$ cat config.mk
export PLATFORM = ihp-sg13g2
export DESIGN_NAME = uart_tx
export DESIGN_NICKNAME = d
export VERILOG_FILES = /design/src/rtl/uart_tx.sv
export SDC_FILE = /design/constraint.sdc
export NUM_CORES = 1
export LEC_CHECK = 0
export BUFFER_PORTS_ARGS = -buffer_cell sg13g2_buf_4
export CAP_MARGIN = 30
export CORE_UTILIZATION = 57
export CTS_CLUSTER_DIAMETER = 50
export DETAILED_ROUTE_END_ITERATION = 8
export PLACE_DENSITY = 0.75
export SETUP_SLACK_MARGIN = 0.02
export SLEW_MARGIN = 40
export SYNTH_ARGS = -nofsm -noshare
export SYNTH_HDL_FRONTEND = slang
export SYNTH_SLANG_ARGS = --single-unit
$ cat constraint.sdc
create_clock -name clk -period 2.7 [get_ports clk]
set_clock_uncertainty 0.2 [all_clocks]
set_input_delay 0.27 -clock clk [delete_from_list [all_inputs] [get_ports clk]]
set_output_delay 0.27 -clock clk [all_outputs]
set_load 0.005 [all_outputs]
$ cat src/rtl/uart_tx.sv
// UART transmitter: start bit, 8 data bits LSB first, stop bit, one bit per clock.
// Also generates a line break of BREAK_LEN low cycles followed by a recovery cycle.
module uart_tx #(
  parameter int unsigned BREAK_LEN = 12
) (
  input  logic       clk,
  input  logic       reset,
  input  logic [7:0] data,
  input  logic       send,
  input  logic       brk,
  output logic       ready,
  output logic       signal,
  output logic       done
);

  typedef enum logic [2:0] {
    RECOVER,
    IDLE,
    START,
    DATA,
    STOP,
    BREAK
  } state_t;

  localparam logic [7:0] BRK_LAST = 8'(BREAK_LEN - 1);

  state_t     state;
  logic [2:0] bit_cnt;
  logic [7:0] brk_cnt;
  logic [7:0] shift;

  assign ready = (state == IDLE) || (state == STOP);

  always_ff @(posedge clk) begin
    if (reset) begin
      state   <= RECOVER;
      signal  <= 1'b1;
      done    <= 1'b0;
      bit_cnt <= 3'd0;
      brk_cnt <= 8'd0;
      shift   <= 8'd0;
    end else begin
      done <= 1'b0;
      case (state)
        RECOVER: begin
          state  <= IDLE;
          signal <= 1'b1;
        end
        IDLE, STOP: begin
          // brk wins; a simultaneous send stays pending at the source
          if (brk) begin
            state   <= BREAK;
            signal  <= 1'b0;
            brk_cnt <= 8'd0;
          end else if (send) begin
            state  <= START;
            signal <= 1'b0;
            shift  <= data;
          end else begin
            state  <= IDLE;
            signal <= 1'b1;
          end
        end
        START: begin
          state   <= DATA;
          signal  <= shift[0];
          shift   <= shift >> 1;
          bit_cnt <= 3'd0;
        end
        DATA: begin
          if (bit_cnt == 3'd7) begin
            state  <= STOP;
            signal <= 1'b1;
            done   <= 1'b1;
          end else begin
            signal  <= shift[0];
            shift   <= shift >> 1;
            bit_cnt <= bit_cnt + 3'd1;
          end
        end
        BREAK: begin
          if (brk_cnt == BRK_LAST) begin
            state  <= RECOVER;
            signal <= 1'b1;
          end else begin
            brk_cnt <= brk_cnt + 8'd1;
          end
        end
        default: begin
          state  <= RECOVER;
          signal <= 1'b1;
        end
      endcase
    end
  end

endmodule

$ cat ihp-sg13g2_excerpts/config.mk
# From ihp-sg13g2/config.mk (excerpt)
# The design's config.mk overrides what is set with ?=.
export DONT_USE_CELLS += \
sg13g2_lgcp_1 \
sg13g2_sighold \
sg13g2_slgcp_1 \
sg13g2_dfrbp_2
export IO_PLACER_V ?= Metal2
export IO_PLACER_H ?= Metal3
export CORE_MARGIN ?= 17.5
export PLACE_DENSITY ?= 0.65
export MIN_ROUTING_LAYER    ?= Metal2
export MAX_ROUTING_LAYER    ?= Metal5
$ cat ihp-sg13g2_excerpts/tech.lef
# From ihp-sg13g2/lef/sg13g2_tech.lef (excerpt)
LAYER Metal1
  TYPE ROUTING ;
  DIRECTION HORIZONTAL ;
  PITCH 0.42 ;
  WIDTH 0.16 ;
END Metal1
LAYER Metal2
  TYPE ROUTING ;
  DIRECTION VERTICAL ;
  PITCH 0.48 ;
  WIDTH 0.20 ;
END Metal2
LAYER Metal3
  TYPE ROUTING ;
  DIRECTION HORIZONTAL ;
  PITCH 0.42 ;
  WIDTH 0.20 ;
END Metal3
LAYER Metal4
  TYPE ROUTING ;
  DIRECTION VERTICAL ;
  PITCH 0.48 ;
  WIDTH 0.20 ;
END Metal4
LAYER Metal5
  TYPE ROUTING ;
  DIRECTION HORIZONTAL ;
  PITCH 0.42 ;
  WIDTH 0.20 ;
END Metal5
# From ihp-sg13g2/lef/sg13g2_stdcell.lef (excerpt)
SITE CoreSite
  CLASS CORE ;
  SIZE 0.48 BY 3.78 ;
END CoreSite
$ cat ihp-sg13g2_excerpts/setRC.tcl
# From ihp-sg13g2/setRC.tcl (excerpt)
# kohm/um and pF/um, for estimates until the routed wires are extracted.
set_layer_rc -layer Metal2 -resistance 2.53519E-03 -capacitance 1.69121E-04
set_layer_rc -layer Metal3 -resistance 1.54329E-03 -capacitance 1.82832E-04
set_layer_rc -layer Metal4 -resistance 6.31424E-04 -capacitance 1.66454E-04
set_layer_rc -layer Metal5 -resistance 6.84051E-04 -capacitance 8.57431E-05
set_wire_rc -signal -resistance 2.07259E-03 -capacitance 1.73072E-04
set_wire_rc -clock -resistance 2.48603E-03 -capacitance 1.44812E-04
$ cat ihp-sg13g2_excerpts/cells.lib
/* Parts of the Liberty data used for synthesis and timing (excerpt, values as in the source). It
   holds, for a selection of cell families, the type with the most total area after synthesis of run
   1. Some cells of the worst setup path after synthesis of run 1 are included. Some of that path's
   arcs have their delay table, with only the index points near the path's slews and loads. Of an
   arc's conditions, only those that set its delay on the path are kept. Further tables are
   examples, with their first few index points only. Other cells, attributes and tables are omitted.
   */
/* ihp-sg13g2/lib/sg13g2_stdcell_typ_1p20V_25C.lib */
library (sg13g2_stdcell_typ_1p20V_25C) {
  delay_model : table_lookup;
  capacitive_load_unit (1,pf);
  leakage_power_unit : "1pW";
  time_unit : "1ns";
  voltage_unit : "1V";
  nom_temperature : 25;
  nom_voltage : 1.2;
  operating_conditions (sg13g2_stdcell_typ_1p20V_25C) {
    process : 1;
    temperature : 25;
    voltage : 1.2;
  }
  power_lut_template (POWER_7x7ds1) {
    variable_1 : input_transition_time;
    variable_2 : total_output_net_capacitance;
  }
  lu_table_template (TIMING_DELAY_7x7ds1) {
    variable_1 : input_net_transition;
    variable_2 : total_output_net_capacitance;
  }
  power_lut_template (passive_POWER_7x1ds1) {
    variable_1 : input_transition_time;
  }
  cell (sg13g2_a21oi_1) {
    area : 9.072;
    cell_leakage_power : 114.477;
    pin (Y) {
      direction : "output";
      function : "!((A1*A2)+B1)";
    }
    pin (A1) {
      direction : "input";
      capacitance : 0.00301392;
      rise_capacitance : 0.00298592;
      fall_capacitance : 0.00304192;
    }
    pin (A2) {
      direction : "input";
      capacitance : 0.00304949;
      rise_capacitance : 0.00309582;
      fall_capacitance : 0.00300316;
    }
    pin (B1) {
      direction : "input";
      capacitance : 0.00287829;
      rise_capacitance : 0.0029488;
      fall_capacitance : 0.00280779;
    }
  }
  cell (sg13g2_a22oi_1) {
    area : 10.8486;
    pin (Y) {
      direction : "output";
      function : "!((A1*A2)+(B1*B2))";
      timing () {
        related_pin : "B1";
        timing_sense : negative_unate;
        timing_type : combinational;
        when : "(A1 * !A2)";
        cell_rise (TIMING_DELAY_7x7ds1) {
          index_1 ("0.0966, 0.174");
          index_2 ("0.001, 0.0234");
          values ( \
            "0.0875936, 0.225227", \
            "0.108453, 0.259634" \
          );
        }
      }
    }
    pin (A1) {
      direction : "input";
      capacitance : 0.00310361;
      rise_capacitance : 0.00308057;
      fall_capacitance : 0.00312665;
    }
    pin (A2) {
      direction : "input";
      capacitance : 0.00309569;
      rise_capacitance : 0.00314706;
      fall_capacitance : 0.00304433;
    }
    pin (B1) {
      direction : "input";
      capacitance : 0.00303787;
      rise_capacitance : 0.00317505;
      fall_capacitance : 0.0029007;
    }
    pin (B2) {
      direction : "input";
      capacitance : 0.00301539;
      rise_capacitance : 0.00307879;
      fall_capacitance : 0.002952;
    }
  }
  cell (sg13g2_buf_8) {
    area : 23.5872;
    pin (X) {
      direction : "output";
      function : "A";
      timing () {
        related_pin : "A";
        timing_sense : positive_unate;
        timing_type : combinational;
        cell_rise (TIMING_DELAY_7x7ds1) {
          index_1 ("0.0966, 0.174");
          index_2 ("0.001, 0.1872");
          values ( \
            "0.0936785, 0.167695", \
            "0.118276, 0.194256" \
          );
        }
      }
    }
    pin (A) {
      direction : "input";
      capacitance : 0.00856578;
      rise_capacitance : 0.00870885;
      fall_capacitance : 0.00842272;
    }
  }
  cell (sg13g2_dfrbpq_1) {
    area : 48.9888;
    cell_leakage_power : 510.516;
    pin (Q) {
      direction : "output";
      function : "IQ";
    }
    pin (CLK) {
      direction : "input";
      capacitance : 0.00276968;
      rise_capacitance : 0.00296935;
      fall_capacitance : 0.00253673;
      internal_power () {
        rise_power (passive_POWER_7x1ds1) {
          index_1 ("0.0186, 0.0966");
          values ( \
            "0.0110468, 0.0106605" \
          );
        }
      }
    }
    pin (D) {
      direction : "input";
      capacitance : 0.00141962;
      rise_capacitance : 0.00140953;
      fall_capacitance : 0.00142972;
    }
    pin (RESET_B) {
      direction : "input";
      capacitance : 0.00508666;
      rise_capacitance : 0.00509659;
      fall_capacitance : 0.00507838;
    }
    ff (IQ,IQN) {
      clear : "RESET_B'";
      clocked_on : "CLK";
      next_state : "D";
    }
  }
  cell (sg13g2_mux2_1) {
    area : 18.144;
    cell_leakage_power : 246.339;
    pin (X) {
      direction : "output";
      function : "(!S*A0)+(S*A1)";
      internal_power () {
        related_pin : "S";
        rise_power (POWER_7x7ds1) {
          index_1 ("0.0186, 0.0966");
          index_2 ("0.001, 0.0234");
          values ( \
            "0.00907677, 0.00945737", \
            "0.00898543, 0.00934673" \
          );
        }
      }
    }
    pin (A0) {
      direction : "input";
      capacitance : 0.00278055;
      rise_capacitance : 0.00282301;
      fall_capacitance : 0.00273808;
    }
    pin (A1) {
      direction : "input";
      capacitance : 0.00288461;
      rise_capacitance : 0.0029269;
      fall_capacitance : 0.00284232;
    }
    pin (S) {
      direction : "input";
      capacitance : 0.00505031;
      rise_capacitance : 0.00509659;
      fall_capacitance : 0.00500403;
    }
  }
  cell (sg13g2_nor4_2) {
    area : 21.7728;
    pin (Y) {
      direction : "output";
      function : "!(A+B+C+D)";
      timing () {
        related_pin : "A";
        timing_sense : negative_unate;
        timing_type : combinational;
        cell_rise (TIMING_DELAY_7x7ds1) {
          index_1 ("0.0186, 0.0966, 0.174");
          index_2 ("0.001, 0.0468");
          values ( \
            "0.111204, 0.386114", \
            "0.13666, 0.41212", \
            "0.153314, 0.431654" \
          );
        }
      }
    }
    pin (A) {
      direction : "input";
      capacitance : 0.00575888;
      rise_capacitance : 0.00569235;
      fall_capacitance : 0.0058254;
    }
    pin (B) {
      direction : "input";
      capacitance : 0.00571716;
      rise_capacitance : 0.00569981;
      fall_capacitance : 0.0057345;
    }
    pin (C) {
      direction : "input";
      capacitance : 0.00567206;
      rise_capacitance : 0.00570015;
      fall_capacitance : 0.00564397;
    }
    pin (D) {
      direction : "input";
      capacitance : 0.00553397;
      rise_capacitance : 0.00571868;
      fall_capacitance : 0.00534926;
    }
  }
  cell (sg13g2_o21ai_1) {
    area : 9.072;
    cell_leakage_power : 126.64;
    pin (Y) {
      direction : "output";
      function : "!((A1+A2)*B1)";
    }
    pin (A1) {
      direction : "input";
      capacitance : 0.00337155;
      rise_capacitance : 0.00346418;
      fall_capacitance : 0.00327892;
    }
    pin (A2) {
      direction : "input";
      capacitance : 0.0033406;
      rise_capacitance : 0.00352754;
      fall_capacitance : 0.00315366;
    }
    pin (B1) {
      direction : "input";
      capacitance : 0.00320963;
      rise_capacitance : 0.00329962;
      fall_capacitance : 0.00311964;
    }
  }
  cell (sg13g2_or3_2) {
    area : 14.5152;
    pin (X) {
      direction : "output";
      function : "(A+B+C)";
      timing () {
        related_pin : "C";
        timing_sense : positive_unate;
        timing_type : combinational;
        cell_rise (TIMING_DELAY_7x7ds1) {
          index_1 ("0.0186, 0.0966, 0.174");
          index_2 ("0.001, 0.0468, 0.078");
          values ( \
            "0.0662323, 0.138294, 0.18181", \
            "0.106952, 0.180156, 0.223776", \
            "0.134279, 0.210015, 0.253624" \
          );
        }
      }
    }
    pin (A) {
      direction : "input";
      capacitance : 0.00258569;
      rise_capacitance : 0.00259398;
      fall_capacitance : 0.00257739;
    }
    pin (B) {
      direction : "input";
      capacitance : 0.00252154;
      rise_capacitance : 0.00255633;
      fall_capacitance : 0.00248675;
    }
    pin (C) {
      direction : "input";
      capacitance : 0.00239671;
      rise_capacitance : 0.002495;
      fall_capacitance : 0.00229842;
    }
  }
}
# The excerpt's cells in the synthesized netlist of run 1
# cell_type n area_um2
set synth_cells_by_type {}
lappend synth_cells_by_type {dfrbpq_1 24 1175.7}
lappend synth_cells_by_type {mux2_1 7 127.0}
lappend synth_cells_by_type {o21ai_1 14 127.0}
lappend synth_cells_by_type {a21oi_1 13 117.9}
lappend synth_cells_by_type {buf_8 4 94.3}
lappend synth_cells_by_type {or3_2 5 72.6}
lappend synth_cells_by_type {nor4_2 1 21.8}
lappend synth_cells_by_type {a22oi_1 1 10.8}
lappend synth_cells_by_type {{other types (23)} 85 802.0}
lappend synth_cells_by_type {total 154 2549.2}

# Cell delays on the worst setup path before layout of run 1
# Ideal clock, no wire load.
dict set report synth_launch {
  path_kind {register to register}
  launch_clk_at_ns 0.0000
}
# cell_type arc edge_in_out input_slew_ns fanout load_cap_pF cell_delay_ns
set synth_arcs {}
lappend synth_arcs {dfrbpq_1 CLK->Q rise->fall 0.0000 5 0.0170 0.1844}
lappend synth_arcs {nor4_2 A->Y fall->rise 0.0603 1 0.0031 0.1377}
lappend synth_arcs {nand4_1 C->Y rise->fall 0.0925 3 0.0088 0.1668}
lappend synth_arcs {a22oi_1 B1->Y fall->rise 0.1369 3 0.0138 0.1813}
lappend synth_arcs {buf_8 A->X rise->rise 0.1650 10 0.0331 0.1285}
lappend synth_arcs {or3_2 C->X rise->rise 0.0364 1 0.0062 0.0837}
lappend synth_arcs {a21oi_2 A2->Y rise->fall 0.0302 1 0.0014 0.0458}
dict set report synth_path_end {
  arrival_time_ns 0.9281
  required_time_ns 2.3755
  path_slack_ns 1.4474
}

==> results.cfg, run 1 <==
[finish]
layout.nets = 209
regArea_um2 = 1180
n_antenna_cell = 0
synthToLayoutAreaGrowth_pct = 12.8
fillers = 229
drive_above_1_share_pct = 15.9
fin_area_um2 = 2880
utilization_pct = 67.6
multiInputGateArea_um2 = 1200

[timing]
tightest_slew_ns = 0.248
rsz0062_at_grt = no
timing.fmax_mhz = 598
fin_setup_tns_ns = 0
finalSetupViolCount = 0
finalCriticalPeriod_ns = 1.67
worst_slack_ns = 1.03
slew_headroom_pct = 90.1
slew_viol_final = 0
finalCritPeriodShare_pct = 62.0
hold_viol_final = 0
drv_fanout = 0

[critical_path]
cp-end-kind = flop
path_max_fanout = 7
path_common_cell = buf_1
path_cells = buf_1 > nand2b_1 > o21ai_1 > a221oi_1 > buf_1 > buf_1 > nor2_1 > nor3_1
path_buf_inv = 3
start_kind = flop
r2r_setup_slack_ns = 1.03
critPathArrivalTime_ns = 1.53
critical_path.top_delay_family = buffers and inverters
slowest_delay_ns = 0.24
crit_type = flop to flop
cpMaxStageDelayCell = a221oi_1
crit_start = state[1]
critPathRequiredTime_ns = 2.56
r2r-start = state[1]

[detailed_routing]
num_vias = 1088
ant_nets = 0
detail_route.first_pass.iterations = 4
drt_iter0_drc = 39
wl_um = 3680
vias_per_cell = 5.58
drc = 0
wire_per_inst_um = 18.9

[power]
ir_drop_uv = 2140
pwr_density_cell_nw_per_um2 = 272
leakage_nw = 96.8
total_power_uw = 782

[yosys]
muxShareOfSynthArea_pct = 4.98
synth-seq-cells = 24
yosys-top-cells-area = dfrbpq_1 46%, mux2_1 5.0%, o21ai_1 5.0%
syn_area_um2 = 2550
synth_flop_cell = dfrbpq_1
synthTopCellsByCount = 24 x dfrbpq_1, 14 x o21ai_1, 13 x a21oi_1, 13 x nor2_1, 11 x nor2b_1
synth.avg_cell_area_um2 = 16.6
synth_warnings = 1
synthSimpleGateAreaFrac_pct = 27.1
synth_xor_area_share_pct = 1.14
yosysTopAreaCellShare_pct = 46.1
ys_types = 31
synth_comb_area_leader = simple AND/OR/NAND/NOR gates
yosysTopAreaCell = dfrbpq_1
syn_inst = 154
synth_compound_area_share_pct = 13.9
ys_seq_area_share_pct = 46.1
yosysMostFrequentCell = dfrbpq_1

[placed_design]
placed_cell_area_um2 = 2830
place_congestion = 0.471
dp_hpwl_um = 2930
place_ws_ns = 1.07
portBuffers = 14

[die]
rows = 17
dieArea_um2 = 10400
die_h_um = 102
tap-cell-count = 0
start_util_pct = 59.9
core_area_um2 = 4260
die_w_um = 102
ios = 15

[clocking]
cts_buffer_depth = 2
cts_tree = built
clk_latency_ns = 0.20
cts_setup_buffers = 0
cts_root_buf = buf_2
cts-resized-gates = 0
path_clk_slew_ns = 0.07
h-tree-depth = 2
cts_buffers = 5
cts.sinks = 24
hold_buffers = 0

[status]
status = complete, no violations

[flow_run]
cap_violations = 0

[global_route]
grt_pass1_vias = 1152
grt_pass1_wl_um = 6210
grt_overflow = 0
antenna_found_initial = 0
grt_usage_pct = 5.21
grt_max_degree = 9

[worst_hold_path]
hp-start = reset
hold_class = input port to flop
-- layout make-up --
cell class	count	share of cell area [%]
multi-input combinational	117	41.8
tie	24	6.06
timing repair buffer	22	9.09
inverter	3	0.568
clock buffer	5	1.58
sequential	24	40.9
-- cells by family (layout without fill, tap and decap cells) --
group | after synthesis | after routing
AO/OA/AOI/OAI | 35 | 35
XOR/XNOR | 2 | 2
buffers and inverters | 12 | 30
flip-flops | 24 | 24
multiplexers | 7 | 7
other | 1 | 24
AND/OR/NAND/NOR | 73 | 73
-- registers in the layout, indices dropped and copies added (netlist names) --
register and count:
done 1, bit_cnt 3, state 3, signal 1
shift 8, brk_cnt 8
-- path summary, 6_finish.rpt --
| check | to | depth (start not counted) |
|---|---|---|
| worst max-delay path | shift[3] | 8 |
| worst min-delay path | state[2] | 2 |
| worst max register to register | shift[3] | 8 |
| worst min register to register | bit_cnt[2] | 2 |
-- where the power goes --
group,switching (mW),internal [mW]
clock,0.0692,0.0371
combinational,0.0714,0.0666
sequential,0.0155,0.522
-- layout by cell type (no fill, tap or decap), drive strengths merged, types with 4 or more instances in the layout --
master and instances:
mux2 7, a21oi 18, tiehi 24, or3 7, nand2 8, and2 4
nand2b 6, nand3 5, nor2b 11, nor2 14, o21ai 14, dfrbpq 24
buf 27, nor3 9
-- metal layers --
| metal | vias to the layer above | wire length [um] | global-route usage (%) |
|---|---|---|---|
| Metal1 | 612 | - | - |
| Metal4 | 0 | 67 | 0 |
| Metal3 | 11 | 1640 | 8.39 |
| Metal2 | 465 | 1970 | 13.1 |
| Metal5 | - | 0 | 0 |
-- stage by stage --
stage          hold slack, ns  cells
2_1_floorplan          0.0695    177
3_3_place_gp           0.0842    190
3_5_place_dp           0.0905    190
4_1_cts                0.0230    195
5_1_grt                0.0124    195
6_report               0.0295    195
Power figures use the tool's default switching activity.
==> inputs of run 2 (changes only) <==
Clock period 2.7 ns to 1.7 ns, I/O delays scaled along.
==> run 2 against run 1 <==
  * Fmax is 7.2% higher
  * Die area stayed put
  * Worst setup slack worse by 0.89 ns
  * Sequential share of layout area is 0.58 points lower
==> results.cfg, run 2 (synthesis results as in run 1) <==
[placed_design]
portBuffers = 14
place_ws_ns = 0.167
dp_hpwl_um = 2910
dp_cells = 191
place_congestion = 0.461
placed_cell_area_um2 = 2840

[die]
rows = 17
core_area_um2 = 4260
ios = 15
die_w_um = 102
start_util_pct = 59.9
dieArea_um2 = 10400
die_h_um = 102
tap-cell-count = 0

[clocking]
h-tree-depth = 2
cts-resized-gates = 0
cts.sinks = 24
cts_root_buf = buf_2
cts_tree = built
cts_buffer_depth = 2
clk_latency_ns = 0.21
cts_buffers = 5
cts_setup_buffers = 0
path_clk_slew_ns = 0.07

[timing]
worst_slack_ns = 0.139
slew_headroom_pct = 90.9
finalCritPeriodShare_pct = 91.8
whs_ns = 0.0246
timing.fmax_mhz = 641
hold_viol_final = 0
rsz0062_at_grt = no
finalSetupViolCount = 0
fin_setup_tns_ns = 0
drv_fanout = 0
tightest_slew_ns = 0.229
finalCriticalPeriod_ns = 1.56
slew_viol_final = 0

[global_route]
grt_usage_pct = 5.69
grt_pass1_vias = 1169
grt_pass1_wl_um = 6680
grt_overflow = 0
antenna_found_initial = 0
grt_max_degree = 9

[power]
power_frac_seq_pct = 68.3
pwr_density_cell_nw_per_um2 = 428
switchingPower_uw = 252
total_power_mw = 1.25
netSwitchingFraction_pct = 20.1
leakage_nw = 97.0
ir_drop_uv = 5290
pwr-share-comb_pct = 17.9
p_clk_share_pct = 13.8
p_int_uw = 998

[critical_path]
crit_type = flop to flop
start_kind = flop
critPathRequiredTime_ns = 1.59
path_max_fanout = 6
critPathArrivalTime_ns = 1.45
cp-end-kind = flop
r2r_setup_slack_ns = 0.14

[finish]
synthToLayoutAreaGrowth_pct = 14.4
reg_top3 = brk_cnt (8), shift (8)
fillers = 213
layout.nets = 212
drive_above_1_share_pct = 16.2
instances_no_fill = 198
utilization_pct = 68.5
n_antenna_cell = 0
final_cell_mix = 24 x dfrbpq_1, 24 x tiehi, 14 x o21ai_1, 14 x buf_4
fin_area_um2 = 2920

[detailed_routing]
drt_iter0_drc = 68
wl_um = 3780
wire_per_inst_um = 19.1
ant_nets = 0
vias_per_cell = 5.73
drc = 0
detail_route.first_pass.iterations = 4
num_vias = 1135

[worst_hold_path]
hold_class = input port to flop

[status]
status = complete, no violations

[flow_run]
cap_violations = 0
==> run 2: cell count changes in the layout (fill, tap and decap cells not counted) <==
cell,previous run,this run
dlygate4sd3_1,0,2
buf_2,5,6
==> run 2: worst max-delay path: stages (launching register included) <==
cell and delay [ns]:
dfrbpq_1 0.23, nor4_2 0.17, nand4_1 0.22, a22oi_1 0.25, buf_1 0.20, or3_2 0.13, a21oi_2 0.05
==> run 2: final timing paths <==
kind | depth (start not counted) | to | start
min reg2reg | 2 | shift[0] | shift[0]
max reg2reg | 6 | brk_cnt[1] | brk_cnt[5]
min | 4 | signal | send
max | 6 | brk_cnt[1] | brk_cnt[5]
==> run 2: cell type report <==
cell class                      count  area [um2]  share of cell area [%]
Inverter                            3        16.3                   0.560
Tie cell                           24         174                    5.97
Multi-Input combinational cell    117        1200                    41.2
Timing Repair Buffer               25         303                    10.4
Clock buffer                        5        45.4                    1.55
Sequential cell                    24        1180                    40.3
==> run 2: metal layers <==
layer | vias up | GRT usage [%] | routed length (um)
Metal5 | - | 0 | 0
Metal4 | 0 | 0 | 112
Metal3 | 26 | 8.84 | 1630
Metal2 | 490 | 14.7 | 2040
Metal1 | 619 | - | -
==> run 2: power groups by stage <==
stage               Combinational, mW  Sequential [mW]  Clock, mW
floorplan                       0.197            0.860          0
global placement                0.214            0.867          0
detailed placement              0.219            0.870          0
CTS                             0.223            0.854      0.182
global route                    0.255            0.857      0.203
finish                          0.224            0.854      0.172
==> run 2: what timing repair did <==
item                                   4_1_cts  5_1_grt
setup endpoints to repair                    0        0
endpoints found under the hold margin        6        0
hold buffers                                 2        0
==> inputs of run 3 (changes only) <==
Settings changed: CORE_UTILIZATION 57 to 58, PLACE_DENSITY 0.75 to 0.76.
==> run 3 against run 2 <==
  * Worst hold slack improved by 0.019 ns
  * Power grew 0.49%
  * Sequential share of layout area down 0.17 points
  * Sequential cell count is the same
  * Cell count grew 1.0%
  * Combinational power rose by 3%
  * Critical path type unchanged
  * Critical endpoint unchanged
  * Largest cell class unchanged
==> results.cfg, run 3 (synthesis results as in run 1) <==
[status]
status = complete, no violations

[timing]
slew_viol_final = 0
finalSetupViolCount = 0
hold_viol_final = 0
finalCriticalPeriod_ns = 1.50
timing.fmax_mhz = 668
slew_headroom_pct = 90.6
whs_ns = 0.0433
tightest_slew_ns = 0.235
drv_fanout = 0
fin_setup_tns_ns = 0
rsz0062_at_grt = no
finalCritPeriodShare_pct = 88.1
worst_slack_ns = 0.203

[die]
die_h_um = 101
start_util_pct = 60.3
dieArea_um2 = 10300
die_w_um = 101
core_area_um2 = 4230
tap-cell-count = 0
rows = 17
ios = 15

[critical_path]
cp-end-kind = flop
path_buf_inv = 1
path_max_fanout = 8
critPathArrivalTime_ns = 1.38
path_cells = nor4_2 > nand4_1 > a22oi_1 > buf_1 > or3_2 > a21oi_2
critPathRequiredTime_ns = 1.58
cpMaxStageDelayCell = dfrbpq_1
crit_type = flop to flop
slowest_delay_ns = 0.23
start_kind = flop
critical_path.top_delay_family = simple AND/OR/NAND/NOR gates

[finish]
synthToLayoutAreaGrowth_pct = 14.9
fillers = 204
regArea_um2 = 1180
final_cell_mix = 24 x dfrbpq_1, 24 x tiehi, 14 x o21ai_1, 14 x buf_4
drive_above_1_share_pct = 15.5
n_antenna_cell = 0
multiInputGateArea_um2 = 1200
utilization_pct = 69.3
layout.nets = 214
reg_top3 = brk_cnt (8), shift (8)
fin_area_um2 = 2930
instances_no_fill = 200

[detailed_routing]
wire_per_inst_um = 19.5
drt_iter0_drc = 66
ant_nets = 0
wl_um = 3900
drc = 0
wl_metal2_um = 2030
wl_metal3_um = 1750
vias_per_cell = 5.83
detail_route.first_pass.iterations = 4
num_vias = 1165
wl_metal4_um = 123

[power]
leakage_nw = 96.0
power_frac_seq_pct = 68.2
netSwitchingFraction_pct = 20.4
pwr-share-comb_pct = 18.3
pwr_density_cell_nw_per_um2 = 429
total_power_mw = 1.26
p_clk_share_pct = 13.5
ir_drop_uv = 2300
switchingPower_uw = 257
p_int_uw = 999

[placed_design]
place_ws_ns = 0.228
dp_cells = 193
portBuffers = 14
place_congestion = 0.476
dp_hpwl_um = 3050
placed_cell_area_um2 = 2850

[clocking]
clk_latency_ns = 0.20
cts_setup_buffers = 0
cts_buffers = 5
cts_buffer_depth = 2
h-tree-depth = 2
path_clk_slew_ns = 0.07
cts_root_buf = buf_2
cts.sinks = 24
cts_tree = built
cts-resized-gates = 0

[global_route]
grt_pass1_wl_um = 6640
grt_overflow = 0
grt_usage_pct = 5.76
grt_pass1_vias = 1204
grt_max_degree = 9
antenna_found_initial = 0

[flow_run]
cap_violations = 0

[worst_hold_path]
hold_class = input port to flop
run 3: cell types whose count changed in the layout (fill, tap and decap cells not counted), sizes merged:
cell  change
buf       +2
run 3: area by class of cell:
type | count | area share, %
inverter | 3 | 0.557
tie | 24 | 5.94
multi-input combinational | 117 | 41.1
timing repair buffer | 27 | 10.8
clock buffer | 5 | 1.55
sequential | 24 | 40.1
run 3: metal layers:
layer	part of all wire (%)	vias up	global-route usage, %
Metal1	-	625	-
Metal4	3.2	0	0.236
Metal2	52	512	14.2
Metal5	0	-	0
Metal3	45	28	9.30
run 3: final timing paths:
check / from / slack, ns / depth (start not counted) / end
setup / recovery: brk_cnt[5] / 0.20 / 6 / brk_cnt[1]
hold / removal: send / 0.04 / 4 / signal
setup reg to reg: brk_cnt[5] / 0.20 / 6 / brk_cnt[1]
hold reg to reg: bit_cnt[2] / 0.11 / 2 / bit_cnt[2]
run 3: worst register-to-register path, stage delays in order (launching register included):
cell and delay (ns):
dfrbpq_1 0.23, nor4_2 0.15, nand4_1 0.22, a22oi_1 0.18
buf_1 0.20, or3_2 0.14, a21oi_2 0.05
run 3: power groups by stage:
stage                     Combinational, mW  Sequential, mW  Clock, mW
final                                 0.230           0.856      0.170
after global routing                  0.257           0.859      0.199
after CTS                             0.227           0.856      0.181
after detailed placement              0.223           0.871          0
after global placement                0.214           0.870          0
after floorplan                       0.197           0.860          0
run 3: repair_timing:
item	in CTS	in global routing
hold buffers	2	0
setup endpoints to repair	0	0
endpoints found under the hold margin	6	0
